## config.mk

```make
export PLATFORM = asap7
export DESIGN_NAME = shreg_seq
export DESIGN_NICKNAME = d
export VERILOG_FILES = /design/src/rtl/shreg_pkg.sv /design/src/rtl/shreg_step.sv /design/src/rtl/shreg_seq.sv
export SDC_FILE = /design/constraint.sdc
export NUM_CORES = 1
export LEC_CHECK = 0
export BUFFER_PORTS_ARGS = -buffer_cell BUFx2_ASAP7_75t_R
export CAP_MARGIN = 40
export CORE_MARGIN = 1.2
export CORE_UTILIZATION = 55
export CORNER = TC
export DETAILED_ROUTE_END_ITERATION = 12
export MAX_ROUTING_LAYER = M5
export PLACE_DENSITY = 0.81
export SETUP_SLACK_MARGIN = 10.0
export SLEW_MARGIN = 0
export SYNTH_ARGS = -nofsm -noshare
export SYNTH_HDL_FRONTEND = slang
export SYNTH_SLANG_ARGS = --single-unit
export TNS_END_PERCENT = 20
```

## constraint.sdc

```tcl
# times in ps, capacitances in fF
create_clock -name clk -period 530 [get_ports clk]
set_input_delay 26.5 -clock clk [delete_from_list [all_inputs] [get_ports clk]]
set_output_delay 26.5 -clock clk [all_outputs]
set_load 5 [all_outputs]
```

## src/rtl/shreg_pkg.sv

```systemverilog
// Shared definitions for the shreg_seq universal shift register:
// command mode encodings and FSM state encoding.
package shreg_pkg;

  localparam logic [1:0] MODE_LOAD   = 2'b00;
  localparam logic [1:0] MODE_SHR    = 2'b01;
  localparam logic [1:0] MODE_SHL    = 2'b10;
  localparam logic [1:0] MODE_ROR_OR = 2'b11;

  typedef enum logic {
    ST_IDLE  = 1'b0,
    ST_SHIFT = 1'b1
  } state_t;

endpackage

```

## src/rtl/shreg_step.sv

```systemverilog
// One shift step: next register contents and shifted-out bit for the
// given mode. Purely combinational.
module shreg_step
  import shreg_pkg::*;
#(
  parameter int WIDTH = 5
) (
  input  logic [WIDTH-1:0] s,
  input  logic             sin,
  input  logic [1:0]       mode,
  output logic [WIDTH-1:0] s_next,
  output logic             sout_next
);

  // Step datapath selected by the latched mode
  always_comb begin
    s_next    = s;
    sout_next = 1'b0;
    case (mode)
      MODE_SHR: begin
        s_next    = {sin, s[WIDTH-1:1]};
        sout_next = s[0];
      end
      MODE_SHL: begin
        s_next    = {s[WIDTH-2:0], sin};
        sout_next = s[WIDTH-1];
      end
      // Legacy OR-feedback rotate: the wrapped LSB is ORed with sin
      MODE_ROR_OR: begin
        s_next    = {s[0] | sin, s[WIDTH-1:1]};
        sout_next = s[0];
      end
      default: begin
        s_next    = s;
        sout_next = 1'b0;
      end
    endcase
  end

endmodule

```

## src/rtl/shreg_seq.sv

```systemverilog
// Universal shift register with start/busy/done handshake and multi-step runs.
// Define SHREG_ABORT_EN to add the abort input and aborted status pulse.
module shreg_seq
  import shreg_pkg::*;
#(
  parameter int WIDTH = 5,
  parameter int AMT_W = 3
) (
  input  logic             clk,
  input  logic             reset,
  input  logic             start,
  input  logic [1:0]       mode,
  input  logic [AMT_W-1:0] amount,
  input  logic [WIDTH-1:0] din,
  input  logic             sin,
`ifdef SHREG_ABORT_EN
  input  logic             abort,
  output logic             aborted,
`endif
  output logic [WIDTH-1:0] s,
  output logic             sout,
  output logic             busy,
  output logic             done
);

  state_t           state_r, state_s;
  logic [AMT_W-1:0] cnt_r, cnt_s;
  logic [1:0]       mode_r, mode_s;
  logic [WIDTH-1:0] s_r, s_s, step_s_s;
  logic             sout_r, sout_s, step_sout_s;
  logic             busy_r, busy_s;
  logic             done_r, done_s;
  logic             abort_s;
  logic             aborted_r, aborted_s;

`ifdef SHREG_ABORT_EN
  assign abort_s = abort;
  assign aborted = aborted_r;
`else
  assign abort_s = 1'b0;
`endif

  shreg_step #(.WIDTH(WIDTH)) u_step (
    .s         (s_r),
    .sin       (sin),
    .mode      (mode_r),
    .s_next    (step_s_s),
    .sout_next (step_sout_s)
  );

  // Next-state, counter and output-register logic
  always_comb begin
    state_s   = state_r;
    cnt_s     = cnt_r;
    mode_s    = mode_r;
    s_s       = s_r;
    sout_s    = sout_r;
    busy_s    = busy_r;
    done_s    = 1'b0;
    aborted_s = 1'b0;
    case (state_r)
      ST_IDLE: begin
        if (start) begin
          if (mode == MODE_LOAD) begin
            s_s    = din;
            sout_s = 1'b0;
            done_s = 1'b1;
          end else if (amount == {AMT_W{1'b0}}) begin
            done_s = 1'b1;
          end else begin
            mode_s  = mode;
            cnt_s   = amount;
            state_s = ST_SHIFT;
            busy_s  = 1'b1;
          end
        end else begin
          state_s = ST_IDLE;
        end
      end
      ST_SHIFT: begin
        // Abort takes priority over the step, including the final one
        if (abort_s) begin
          state_s   = ST_IDLE;
          busy_s    = 1'b0;
          aborted_s = 1'b1;
        end else begin
          s_s    = step_s_s;
          sout_s = step_sout_s;
          cnt_s  = cnt_r - {{(AMT_W-1){1'b0}}, 1'b1};
          if (cnt_r == {{(AMT_W-1){1'b0}}, 1'b1}) begin
            state_s = ST_IDLE;
            busy_s  = 1'b0;
            done_s  = 1'b1;
          end else begin
            state_s = ST_SHIFT;
          end
        end
      end
      default: begin
        state_s = ST_IDLE;
        busy_s  = 1'b0;
      end
    endcase
  end

  // State and output registers
  always_ff @(posedge clk or negedge reset) begin
    if (!reset) begin
      state_r   <= ST_IDLE;
      cnt_r     <= {AMT_W{1'b0}};
      mode_r    <= MODE_LOAD;
      s_r       <= {WIDTH{1'b0}};
      sout_r    <= 1'b0;
      busy_r    <= 1'b0;
      done_r    <= 1'b0;
      aborted_r <= 1'b0;
    end else begin
      state_r   <= state_s;
      cnt_r     <= cnt_s;
      mode_r    <= mode_s;
      s_r       <= s_s;
      sout_r    <= sout_s;
      busy_r    <= busy_s;
      done_r    <= done_s;
      aborted_r <= aborted_s;
    end
  end

  assign s    = s_r;
  assign sout = sout_r;
  assign busy = busy_r;
  assign done = done_r;

endmodule

```

## asap7_excerpts/config.mk

```make
# From asap7/config.mk (excerpt)
# The design's config.mk overrides what is set with ?=.
export DONT_USE_CELLS          = *x1p*_ASAP7* *xp*_ASAP7*
export DONT_USE_CELLS          += SDF* ICG*
export IO_PLACER_H             ?= M4
export IO_PLACER_V             ?= M5
export MIN_ROUTING_LAYER       ?= M2
export MIN_CLK_ROUTING_LAYER   ?= M4
export MAX_ROUTING_LAYER       ?= M7
```

## asap7_excerpts/tech.lef

```lef
# From asap7/lef/asap7_tech_1x_201209.lef (excerpt)
LAYER M2
  TYPE ROUTING ;
  DIRECTION HORIZONTAL ;
  WIDTH 0.018 ;
  PITCH 0.045 0.036 ;
END M2
LAYER M3
  TYPE ROUTING ;
  DIRECTION VERTICAL ;
  PITCH 0.036 ;
  WIDTH 0.018 ;
END M3
LAYER M4
  TYPE ROUTING ;
  DIRECTION HORIZONTAL ;
  PITCH 0.048 ;
  WIDTH 0.024 ;
END M4
LAYER M5
  TYPE ROUTING ;
  DIRECTION VERTICAL ;
  PITCH 0.048 ;
  WIDTH 0.024 ;
END M5
LAYER M6
  TYPE ROUTING ;
  DIRECTION HORIZONTAL ;
  PITCH 0.064 ;
  WIDTH 0.032 ;
END M6
LAYER M7
  TYPE ROUTING ;
  DIRECTION VERTICAL ;
  PITCH 0.064 ;
  WIDTH 0.032 ;
  TYPE ROUTING ;
  DIRECTION VERTICAL ;
END M7
# From asap7/lef/asap7sc7p5t_28_R_1x_220121a.lef (excerpt)
SITE asap7sc7p5t
  CLASS CORE ;
  SIZE 0.054 BY 0.270 ;
END asap7sc7p5t
```

## asap7_excerpts/setRC.tcl

```tcl
# From asap7/setRC.tcl (excerpt)
# kohm/um and fF/um, for estimates until the routed wires are extracted.
set_layer_rc -layer M2 -resistance 4.62311E-02 -capacitance 1.84542E-01
set_layer_rc -layer M3 -resistance 3.63251E-02 -capacitance 1.53955E-01
set_layer_rc -layer M4 -resistance 2.03083E-02 -capacitance 1.89434E-01
set_layer_rc -layer M5 -resistance 1.93005E-02 -capacitance 1.71593E-01
set_layer_rc -layer M6 -resistance 1.18619E-02 -capacitance 1.76146E-01
set_layer_rc -layer M7 -resistance 1.25311E-02 -capacitance 1.47030E-01
set_wire_rc -signal -resistance 3.23151E-02 -capacitance 1.73323E-01
set_wire_rc -clock -resistance 5.13971E-02 -capacitance 1.44549E-01
```

## asap7_excerpts/cells.lib

```liberty
/* An excerpt, not the whole library; the values are those that the flow read. Cells: for some kinds
   of gate, the type with the most total area after synthesis of run 1. It also covers part of the
   worst setup path after synthesis of run 1. Some of that path's arcs have their delay table, with
   only the index points near the path's slews and loads. Where several tables fit an arc's edges,
   the slowest sets its delay; tables that set no delay on this path are left out. The other tables
   are samples, cut to their first index points. All files have the units and conditions of the
   first. Everything else is left out. */
/* asap7/lib/NLDM/asap7sc7p5t_AO_RVT_TT_nldm_211120.lib.gz */
library (asap7sc7p5t_AO_RVT_TT_nldm_211120) {
  delay_model : table_lookup;
  capacitive_load_unit (1,ff);
  leakage_power_unit : "1pW";
  time_unit : "1ps";
  voltage_unit : "1V";
  input_threshold_pct_fall : 50;
  input_threshold_pct_rise : 50;
  nom_temperature : 25;
  nom_voltage : 0.7;
  output_threshold_pct_fall : 50;
  output_threshold_pct_rise : 50;
  slew_lower_threshold_pct_fall : 10;
  slew_lower_threshold_pct_rise : 10;
  slew_upper_threshold_pct_fall : 90;
  slew_upper_threshold_pct_rise : 90;
  operating_conditions (PVT_0P7V_25C) {
    process : 1;
    temperature : 25;
    voltage : 0.7;
  }
  lu_table_template (delay_template_7x7_x1) {
    variable_1 : input_net_transition;
    variable_2 : total_output_net_capacitance;
  }
  power_lut_template (power_template_7x7_x1) {
    variable_1 : input_transition_time;
    variable_2 : total_output_net_capacitance;
  }
  cell (AO21x1_ASAP7_75t_R) {
    area : 0.08748;
    leakage_power () {
      value : 121.333;
    }
    pin (Y) {
      direction : output;
      function : "(A1 * A2) + (B)";
      timing () {
        related_pin : "B";
        timing_sense : positive_unate;
        timing_type : combinational;
        when : "(!A1 * A2)";
        cell_fall (delay_template_7x7_x1) {
          index_1 ("20, 40");
          index_2 ("0.72, 1.44");
          values ( \
            "24.6174, 27.6486", \
            "28.9417, 32.0751" \
          );
        }
      }
      internal_power () {
        related_pin : "B";
        when : "(!A1 * !A2)";
        rise_power (power_template_7x7_x1) {
          index_1 ("5, 10, 20");
          index_2 ("0.72, 1.44");
          values ( \
            "0.101072, 0.105126", \
            "0.096912, 0.100737", \
            "0.092836, 0.0960597" \
          );
        }
      }
    }
    pin (A1) {
      direction : input;
      capacitance : 0.556025;
      rise_capacitance : 0.556025;
      fall_capacitance : 0.547479;
    }
    pin (A2) {
      direction : input;
      capacitance : 0.57002;
      rise_capacitance : 0.57002;
      fall_capacitance : 0.56961;
    }
    pin (B) {
      direction : input;
      capacitance : 0.570737;
      rise_capacitance : 0.56451;
      fall_capacitance : 0.570737;
    }
  }
  cell (AOI22x1_ASAP7_75t_R) {
    area : 0.1458;
    pin (Y) {
      direction : output;
      function : "(!A1 * !B1) + (!A1 * !B2) + (!A2 * !B1) + (!A2 * !B2)";
      timing () {
        related_pin : "B1";
        timing_sense : negative_unate;
        timing_type : combinational;
        when : "(!A1 * A2 * B2)";
        cell_rise (delay_template_7x7_x1) {
          index_1 ("5, 10, 20, 40");
          index_2 ("0.72, 1.44");
          values ( \
            "12.5369, 15.367", \
            "13.9653, 16.807", \
            "16.6124, 19.5234", \
            "20.7776, 24.1448" \
          );
        }
      }
    }
    pin (A1) {
      direction : input;
      capacitance : 1.07125;
      rise_capacitance : 1.07125;
      fall_capacitance : 1.05369;
    }
    pin (A2) {
      direction : input;
      capacitance : 1.20547;
      rise_capacitance : 1.20541;
      fall_capacitance : 1.20547;
    }
    pin (B1) {
      direction : input;
      capacitance : 0.977455;
      rise_capacitance : 0.977455;
      fall_capacitance : 0.976512;
    }
    pin (B2) {
      direction : input;
      capacitance : 1.12135;
      rise_capacitance : 1.10734;
      fall_capacitance : 1.12135;
    }
  }
}
/* asap7/lib/NLDM/asap7sc7p5t_INVBUF_RVT_TT_nldm_220122.lib.gz */
library (asap7sc7p5t_INVBUF_RVT_TT_nldm_211120) {
  lu_table_template (delay_template_7x7_x1) {
    variable_1 : input_net_transition;
    variable_2 : total_output_net_capacitance;
  }
  cell (BUFx2_ASAP7_75t_R) {
    area : 0.0729;
    pin (Y) {
      direction : output;
      function : "A";
      timing () {
        related_pin : "A";
        timing_sense : positive_unate;
        timing_type : combinational;
        cell_fall (delay_template_7x7_x1) {
          index_1 ("5, 10, 20, 40");
          index_2 ("5.76, 11.52, 23.04");
          values ( \
            "26.7805, 36.4587, 55.2937", \
            "28.4881, 38.1668, 57.0363", \
            "32.0155, 41.7962, 60.6564", \
            "38.7057, 48.4234, 67.1997" \
          );
        }
      }
    }
    pin (A) {
      direction : input;
      capacitance : 0.534279;
      rise_capacitance : 0.534279;
      fall_capacitance : 0.53423;
    }
  }
  cell (BUFx4f_ASAP7_75t_R) {
    area : 0.11664;
    pin (Y) {
      direction : output;
      function : "A";
      timing () {
        related_pin : "A";
        timing_sense : positive_unate;
        timing_type : combinational;
        cell_fall (delay_template_7x7_x1) {
          index_1 ("20, 40");
          index_2 ("5.76, 11.52");
          values ( \
            "25.9408, 31.1485", \
            "32.2832, 37.5894" \
          );
        }
      }
    }
    pin (A) {
      direction : input;
      capacitance : 1.00419;
      rise_capacitance : 1.00419;
      fall_capacitance : 1.00375;
    }
  }
  cell (INVx1_ASAP7_75t_R) {
    area : 0.04374;
    leakage_power () {
      value : 51.1588;
    }
    pin (Y) {
      direction : output;
      function : "!A";
    }
    pin (A) {
      direction : input;
      capacitance : 0.619928;
      rise_capacitance : 0.619928;
      fall_capacitance : 0.619647;
    }
  }
}
/* asap7/lib/NLDM/asap7sc7p5t_SEQ_RVT_TT_nldm_220123.lib */
library (asap7sc7p5t_SEQ_RVT_TT_nldm_220123) {
  lu_table_template (delay_template_7x7) {
    variable_1 : input_net_transition;
    variable_2 : total_output_net_capacitance;
  }
  power_lut_template (passive_power_template_7x1) {
    variable_1 : input_transition_time;
  }
  cell (DFFASRHQNx1_ASAP7_75t_R) {
    area : 0.37908;
    leakage_power () {
      value : 288.555;
    }
    pin (QN) {
      direction : output;
      function : "IQN";
      timing () {
        related_pin : "CLK";
        timing_sense : non_unate;
        timing_type : rising_edge;
        cell_fall (delay_template_7x7) {
          index_1 ("5, 10");
          index_2 ("1.44, 2.88, 5.76");
          values ( \
            "58.133, 67.2161, 80.6453", \
            "59.8579, 68.9454, 82.3745" \
          );
        }
      }
    }
    pin (CLK) {
      direction : input;
      capacitance : 0.462899;
      rise_capacitance : 0.462899;
      fall_capacitance : 0.461096;
      internal_power () {
        when : "(!D * !RESETN * !SETN * !QN)";
        rise_power (passive_power_template_7x1) {
          index_1 ("5, 10");
          values ( \
            "0.267014, 0.264108" \
          );
        }
      }
    }
    pin (D) {
      direction : input;
      capacitance : 0.561679;
      rise_capacitance : 0.561679;
      fall_capacitance : 0.558755;
    }
    pin (RESETN) {
      direction : input;
      capacitance : 0.73979;
      rise_capacitance : 0.73979;
      fall_capacitance : 0.737324;
    }
    pin (SETN) {
      direction : input;
      capacitance : 1.07945;
      rise_capacitance : 1.07724;
      fall_capacitance : 1.07945;
    }
    ff (IQN,IQNN) {
      clear : "!SETN";
      clocked_on : "CLK";
      next_state : "!D";
      preset : "!RESETN";
    }
  }
}
```

Use of the excerpt's cells after synthesis of run 1
- instances and area (cell type ; count ; total area (µm²)):
    DFFASRHQNx1 ; 14 ; 5.307
    AO21x1 ; 16 ; 1.400
    INVx1 ; 14 ; 0.612
    AOI22x1 ; 4 ; 0.583
    BUFx4f ; 1 ; 0.117
    BUFx2 ; 1 ; 0.073
    types not in the excerpt (23) ; 45 ; 4.884
    total ; 95 ; 12.976

Slew, load and delay along the worst setup path after synthesis of run 1
Ideal clock, no wire load.
- kind: register to register
- clock arrival at the launching flip-flop: 0.0 ps
- arc by arc (cell type ; pins ; edges ; input slew (ps) ; fanout ; load (fF) ; cell delay (ps) ; arrival at the output (ps)):
    DFFASRHQNx1 ; CLK to QN ; rise to fall ; 0.0 ; 3 ; 2.53 ; 63.3 ; 63.3
    BUFx4f ; A to Y ; fall to fall ; 35.6 ; 10 ; 7.70 ; 32.7 ; 95.9
    BUFx2 ; A to Y ; fall to fall ; 18.1 ; 10 ; 8.91 ; 36.7 ; 132.6
    AO21x1 ; B to Y ; fall to fall ; 34.0 ; 1 ; 0.98 ; 28.7 ; 161.4
    AOI22x1 ; B1 to Y ; fall to rise ; 12.0 ; 1 ; 0.56 ; 13.9 ; 175.3
- arrival time: 175.3 ps
- data required time: 502.2 ps
- path slack: 326.9 ps

==> results.cfg, run 1 <==
[sta]
fmax_ghz = 3.47
rsz0062_at_grt = false
skew_ps = 3.06
drv_slew = 0
fin_ws_ps = 242
holdWs_ps = 5.09
relSlewSlack_pct = 39.5
period_minus_slack_ps = 288
fin_setup_tns_ps = 0
finalHoldViolations = 0
period_share_pct = 54.3
report.final.setup_viol = 0
worstMarginPinSlew_ps = 193

[global_routing]
grt_start_max_net_pins = 22
grt_pass1_wl_um = 422
grt_overflow = 0
grt_pass1_vias = 967
grt.total_usage_pct = 8.55

[power]
power_mw = 0.229
ir_drop_mv = 5.48
power_density_nw_per_um2 = 14100
leakagePower_nw = 10.2

[setup_path]
crit_slowest_cell = DFFASRHQNx1
crit_chain = NAND2x1, OA21x2, AOI21x1, AOI22x1
cp.arrival_ps = 315
r2r_start = state_r
cp_max_fo = 21
crit_path_start_kind = register
cp.required_ps = 557
rrSetupSlack_ps = 242
crit_type = reg2reg
r2r_cells = 4
path_buf_inv = 0
critPathTopFamily = flip-flops
r2r_end = s[1]
critPathCaptureType = register
slowest_delay_ps = 134

[clock_tree]
post_cts_hold_buffer_count = 2
post-cts-setup-buffers = 0
clock_latency_ps = 43
cts_buffer_depth = 2
numCtsBuffers = 3
cts_tree = done
cts_root_buf = BUFx2
htree_levels = 1
cts-resized-gates = 0
clk_pin_slew_ps = 26
cts.sink_count = 14

[logic_synthesis]
yosysMostFrequentCell = AO21x1
synthTopCellsByArea = DFFASRHQNx1 41%, AO21x1 11%, AOI21x1 5.4%, INVx1 4.7%, AOI22x1 4.5%
yosysTopAreaCellShare_pct = 40.9
synthesis.area_um2 = 13.0
synth.distinct_cells = 29
yosysTopAreaCell = DFFASRHQNx1
synthCells = 95
synth-seq-area-share_pct = 40.9
async_flop_share_pct = 100
synth_flop_cell = DFFASRHQNx1
synth_seq_cells = 14
yosys_warnings = 1
synth_common_cells = 16 x AO21x1, 14 x DFFASRHQNx1, 14 x INVx1, 6 x AOI21x1
syn_area_per_cell_um2 = 0.137

[finish]
postLayoutCellArea_um2 = 16.3
finalNetCount = 147
fillers = 130
final_cells = 166
diodes = 0
syn_to_final_growth_pct = 25.4
final_util_pct = 73.8
drive_gt1_share_pct = 37.1

[routing]
postRouteAntennaNets = 0
vias = 1024
wire_per_inst_um = 1.52
viasPerCell = 6.17
routed_wl_um = 253
drcViolationCount = 0
drt_iter0_markers = 26
drt_pass1_iterations = 4

[place]
place.detailed.hpwl_um = 201
io_buffers = 21
place_ws_ps = 243
dpl-instance-area_um2 = 15.7
dpl.cell_count = 160
place.gp.congestion = 0.491

[floorplanning]
die_x_um = 7.26
ios = 22
core_um2 = 22.1
start_util_pct = 58.8
die_y_um = 7.26
dieArea_um2 = 52.7
rows = 17

[min_path]
hp-class = in2reg
worstHoldPathCells = 3
min-delay-start = din[1]
hold_end = s[1]

[outcome]
outcome = finished, final reports clean

[flow_run]
maxCapViolCount = 0
## worst max path at each step
stage                        from  cells past startpoint    to
after floorplan           state_r                      4  s[3]
after CTS                 state_r                      4  s[4]
after global placement    state_r                      4  s[1]
final                     state_r                      4  s[1]
after detailed placement  state_r                      4  s[2]
after global routing      state_r                      4  s[1]
## layout by cell type, fill, tap and decap left out, types with 3 or more instances in the layout
cell type / Yosys / routed
AND3x1: 5 / 5
DFFASRHQNx1: 14 / 14
OR3x1: 5 / 5
AO21x2: 4 / 4
AOI22x1: 4 / 4
AND2x2: 3 / 3
TIEHIx1: 1 / 14
BUFx2: 1 / 26
INVx1: 14 / 14
AO21x1: 16 / 16
AOI21x1: 6 / 6
## area by class of cell
cell class | count | area (um2) | share of cell area [%]
multi-input cells | 60 | 6.49 | 39.9
flip-flops and latches | 14 | 5.31 | 32.6
repair buffers | 23 | 1.68 | 10.3
well taps | 34 | 0.991 | 6.09
inverters | 17 | 0.802 | 4.93
tie cells | 14 | 0.612 | 3.76
clock buffers | 4 | 0.394 | 2.42
## flip-flops by register name, summed over array words and instances, names as in the netlist
| name | flops |
|---|---|
| mode_r | 2 |
| sout | 1 |
| s | 5 |
| cnt_r | 3 |
| state_r | 1 |
| done | 1 |
| busy | 1 |
## layer usage
metal  vias to the layer above  GRT usage (%)  wire, um
M5                           0           3.75        19
M2                         536           14.0        75
M7                           -              -         0
M1                         386              -         -
M6                           0              -         0
M3                          81           12.7       127
M4                          21           1.70        31
## cell families after synthesis
group | share of synthesized area (%)
AO/OA/AOI/OAI | 31.6
buffers and inverters | 8.76
XOR/XNOR | 1.24
other | 0.337
flip-flops | 40.9
AND/OR/NAND/NOR | 17.2
## where the power goes
group	internal [mW]	leakage [nW]	switching (mW)	total, mW
clock network	0.0121	0.443	0.0105	0.0226
registers	0.0559	2.50	0.0242	0.0801
logic	0.0621	7.29	0.0646	0.127
total	0.130	10.2	0.0993	0.229
## worst reg2reg max path, stage delays in order, from the launching register on
cell and delay [ps]:
DFFASRHQNx1 134, NAND2x1 44, OA21x2 53, AOI21x1 22
AOI22x1 19
(Power assumes the default switching activity.)
==> inputs of run 2 (changes only) <==
- CORE_UTILIZATION: 55 -> 54
- PLACE_DENSITY: 0.81 -> 0.8
- clock period: 530 -> 290 ps (I/O delays scaled with it)
==> results.cfg, run 2 (same netlist as run 1, synthesis figures left out) <==
[outcome]
outcome = finished, final reports clean

[finish]
fillers = 106
final_cells = 172
largest_reg_flops = 5
drive_gt1_share_pct = 39.9
final_common_cell = BUFx2
finalNetCount = 153
diodes = 0
syn_to_final_growth_pct = 29.0
layout_common_cells = 30 x BUFx2, 16 x AO21x1, 14 x INVx1, 14 x DFFASRHQNx1, 14 x TIEHIx1

[clock_tree]
htree_levels = 1
post-cts-setup-buffers = 0
numCtsBuffers = 3
post_cts_hold_buffer_count = 6
clock_latency_ps = 42
cts.sink_count = 14
clk_pin_slew_ps = 27
cts-resized-gates = 0
cts_root_buf = BUFx2
cts_buffer_depth = 2
cts_tree = done

[global_routing]
grt_start_max_net_pins = 15
grt.total_usage_pct = 7.79
grt_overflow = 0
grt_pass1_wl_um = 402
grt_pass1_vias = 943

[setup_path]
path_buf_inv = 0
critPathTopFamily = compound AO/OA/AOI/OAI gates
critPathCaptureType = register
crit_path_start_kind = register
cp.required_ps = 319
cp_max_fo = 10
slowest_delay_ps = 88
crit_chain = AO21x1, OA21x2, AOI21x1, AO22x2
crit_slowest_cell = DFFASRHQNx1
cp.arrival_ps = 247
crit_type = reg2reg

[sta]
drv_slew = 0
period_share_pct = 75.4
fin_setup_tns_ps = 0
period_minus_slack_ps = 219
holdWs_ps = 2.07
rsz0062_at_grt = false
finalHoldViolations = 0
report.final.setup_viol = 0
skew_ps = 2.70
fin_ws_ps = 71.5
fmax_ghz = 4.58
worstMarginPinSlew_ps = 65.8
relSlewSlack_pct = 79.4

[power]
combPwrFrac_pct = 58.4
leakagePower_nw = 10.8
p_sw_share_pct = 43.1
internal_power_mw = 0.241
ir_drop_mv = 10.7
pwr-share-seq_pct = 31.9
power_density_nw_per_um2 = 25300
power_mw = 0.423
power_frac_clock_pct = 9.7
p_switching_mw = 0.182

[min_path]
hp-class = in2async

[floorplanning]
core_um2 = 22.3
rows = 17
ios = 22
die_x_um = 7.30
start_util_pct = 58.2
dieArea_um2 = 53.3
die_y_um = 7.30

[routing]
drcViolationCount = 0
drt_pass1_iterations = 2
drt_iter0_markers = 26
vias = 1016
routed_wl_um = 248
viasPerCell = 5.91
postRouteAntennaNets = 0
wire_per_inst_um = 1.44

[flow_run]
maxCapViolCount = 0

[place]
dpl.cell_count = 162
io_buffers = 21
place.gp.congestion = 0.471
place.detailed.hpwl_um = 193
place_ws_ps = 73.8
==> run 2: cell types whose count changed in the layout (fill, tap and decap cells not counted), sizes merged <==
cell  change
BUF       +6
==> run 2: cell type report <==
class	count	area (um2)	share of cell area [%]
multi-input combinational	60	6.49	38.8
timing repair buffer	29	2.14	12.8
tap	34	0.991	5.92
inverter	17	0.802	4.79
tie	14	0.612	3.66
clock buffer	4	0.394	2.35
sequential	14	5.31	31.7
==> run 2: power groups by stage <==
stage	registers [mW]	clock network, mW	logic, mW
6_report	0.135	0.0410	0.247
5_1_grt	0.137	0.0435	0.258
4_1_cts	0.134	0.0413	0.247
3_5_place_dp	0.137	0	0.245
3_3_place_gp	0.135	0	0.242
2_1_floorplan	0.132	0	0.215
==> run 2: worst paths after layout <==
check / from / slack (ps) / cells after the start / to
hold / removal: reset / 2 / 3 / busy
setup reg to reg: mode_r[1] / 71 / 4 / s[0]
max in group asynchronous: reset / 268 / 3 / mode_r[0]
hold reg to reg: busy / 56 / 1 / busy
setup / recovery: mode_r[1] / 71 / 4 / s[0]
min in group clk: start / 4 / 3 / state_r
==> run 2: worst min-delay path, delay by kind of cell <==
family                 cells  cell delay, ps
buffers and inverters      3              66
==> run 2: layer usage <==
layer  routed length [um]  GRT usage (%)  vias up
M3                    122           11.8       75
M4                     26           2.19       16
M2                     92           13.4      527
M6                      0              -        0
M1                      -              -      398
M7                      0              -        -
M5                      8           1.67        0
==> run 2: per-stage QoR <==
stage	util [%]	cell area (um2)
after floorplan	-	13.5
after global placement	71.3	15.9
after detailed placement	71.3	15.9
after CTS	75.0	16.7
after global routing	75.0	16.7
final	75.0	16.7
==> inputs of run 3 (changes only) <==
- ABC_AREA: not set -> 1
- clock period: 290 -> 210 ps (I/O delays scaled with it)
==> results.cfg, run 3 <==
[global_routing]
grt_pass1_wl_um = 487
grt_overflow = 0
grt_start_max_net_pins = 15
grt.total_usage_pct = 8.62
grt_pass1_vias = 1082

[sta]
period_share_pct = 97.3
skew_ps = 2.42
period_minus_slack_ps = 204
drv_slew = 0
fin_setup_tns_ps = 0
worstMarginPinSlew_ps = 63.3
fin_ws_ps = 5.63
fmax_ghz = 4.89
rsz0062_at_grt = true
report.final.setup_viol = 0
relSlewSlack_pct = 80.2
finalHoldViolations = 0

[power]
leakagePower_nw = 12.3
power_mw = 0.664
power_density_nw_per_um2 = 34900
ir_drop_mv = 13.3

[logic_synthesis]
synthCells = 106
synthTopCellsByArea = DFFASRHQNx1 38%, AOI21x1 18%, OAI21x1 11%, NAND2x1 8.9%, INVx1 5.7%
synth_flop_cell = DFFASRHQNx1
synth-seq-area-share_pct = 38.4
synthesis.area_um2 = 13.8
yosys_warnings = 1
synth.distinct_cells = 20
syn_area_per_cell_um2 = 0.131
yosysTopAreaCellShare_pct = 38.4
yosysMostFrequentCell = AOI21x1
async_flop_share_pct = 100
yosysTopAreaCell = DFFASRHQNx1
synth_common_cells = 21 x AOI21x1, 18 x INVx1, 14 x DFFASRHQNx1, 14 x NAND2x1, 13 x OAI21x1
synth_seq_cells = 14

[floorplanning]
ios = 22
rows = 18
start_util_pct = 57.3
core_um2 = 24.1
die_y_um = 7.46
dieArea_um2 = 55.7
die_x_um = 7.46

[finish]
largest_reg_flops = 5
drive_gt1_share_pct = 35.8
layout_common_cells = 34 x BUFx2, 21 x AOI21x1, 15 x INVx1
final_common_cell = BUFx2
final_util_pct = 78.8
postLayoutCellArea_um2 = 19.0
finalNetCount = 177
syn_to_final_growth_pct = 37.5
diodes = 0

[clock_tree]
clock_latency_ps = 43
cts_buffer_depth = 2
cts_root_buf = BUFx2
cts.sink_count = 14
cts_tree = done
numCtsBuffers = 3
clk_pin_slew_ps = 27
htree_levels = 1

[routing]
routed_wl_um = 281
wire_per_inst_um = 1.42
drcViolationCount = 0
dr_wl_m3_um = 136
viasPerCell = 5.55
postRouteAntennaNets = 0
drt_iter0_markers = 23
wl_m4_um = 21
wl_m2_um = 107
vias = 1099
maxUsedRoutingLayer = M5
drt_pass1_iterations = 2

[setup_path]
slowest_delay_ps = 71
crit_chain = BUFx3, NAND2x2, AOI211x1, BUFx6f, AOI21x1, NAND2x1
cp.arrival_ps = 233
rrSetupSlack_ps = 6
cp.required_ps = 239
crit_slowest_cell = DFFASRHQNx1
crit_type = reg2reg
critPathTopFamily = flip-flops
cp_num_cells = 6
cp-startpoint = state_r
r2r_start = state_r
path_buf_inv = 2
cp_max_fo = 7
r2r_cells = 6
crit_path_start_kind = register
critPathCaptureType = register

[min_path]
worstHoldPathCells = 4
min-delay-start = din[2]
hp-class = in2reg

[place]
place.detailed.hpwl_um = 226
place_ws_ps = 1.31
io_buffers = 21
place.gp.congestion = 0.541
dpl-instance-area_um2 = 17.7

[outcome]
outcome = finished, final reports clean

[flow_run]
maxCapViolCount = 0
[run 3: changes by cell type after synthesis, moves of 2 or more]
cell     change
AND3x1       -3
AO21x1      -13
AO21x2       -4
AOI21x1     +15
AOI22x1      -4
INVx1        +4
NAND2x1     +12
NOR2x1       +5
OA211x2      -2
OAI21x1     +12
OR3x1        -3
[run 3: per-stage QoR]
stage	hold slack, ps	cells
final	0.205	198
after floorplan	-10.7	119
after global routing	1.21	198
after CTS	0.220	198
after global placement	18.5	184
after detailed placement	19.0	184
[run 3: worst paths after layout]
| path | end |
|---|---|
| setup / recovery | cnt_r[1] |
| hold / removal | s[2] |
| setup reg to reg | cnt_r[1] |
| hold reg to reg | sout |
| max in group asynchronous | state_r |
| min in group asynchronous | sout |
[run 3: area by class of cell]
cell class	instances	area, um2
repair buffers	41	3.19
clock buffers	4	0.394
fillers	122	5.12
flip-flops and latches	14	5.31
multi-input cells	70	7.58
tie cells	14	0.612
well taps	36	1.05
inverters	19	0.889
[run 3: kinds of logic after synthesis]
group	count (synthesis)	share of synthesized area, %
flops	14	38.4
buf+inv	21	7.80
compound gates	40	33.6
simple gates	30	19.9
other cells	1	0.316
[run 3: per-layer routing]
metal  global-route usage (%)  up-vias
M6                          -        0
M3                       12.8       61
M4                       1.67       16
M2                       14.8      582
M5                       3.12        0
M1                          -      440
M7                          -        -
[run 3: what timing repair did]
action / in CTS / in global routing
pin swaps: 0 / 1
gates resized for setup: 3 / 3
endpoints found under the hold margin: 21 / 0
setup endpoints to repair: 9 / 11
setup buffers: 0 / 0
cloned: 0 / 0
hold buffers: 10 / 0
[run 3: power by group]
part / leakage [nW] / internal (mW) / switching, mW
registers: 2.47 / 0.138 / 0.0340
clock network: 0.443 / 0.0306 / 0.0268
logic: 9.35 / 0.164 / 0.270
total: 12.3 / 0.333 / 0.331
[run 3: worst min-delay path: cells and delay by family]
kind / cells / cell delay (ps)
compound gates: 2 / 18
buf+inv: 1 / 14
simple gates: 1 / 18
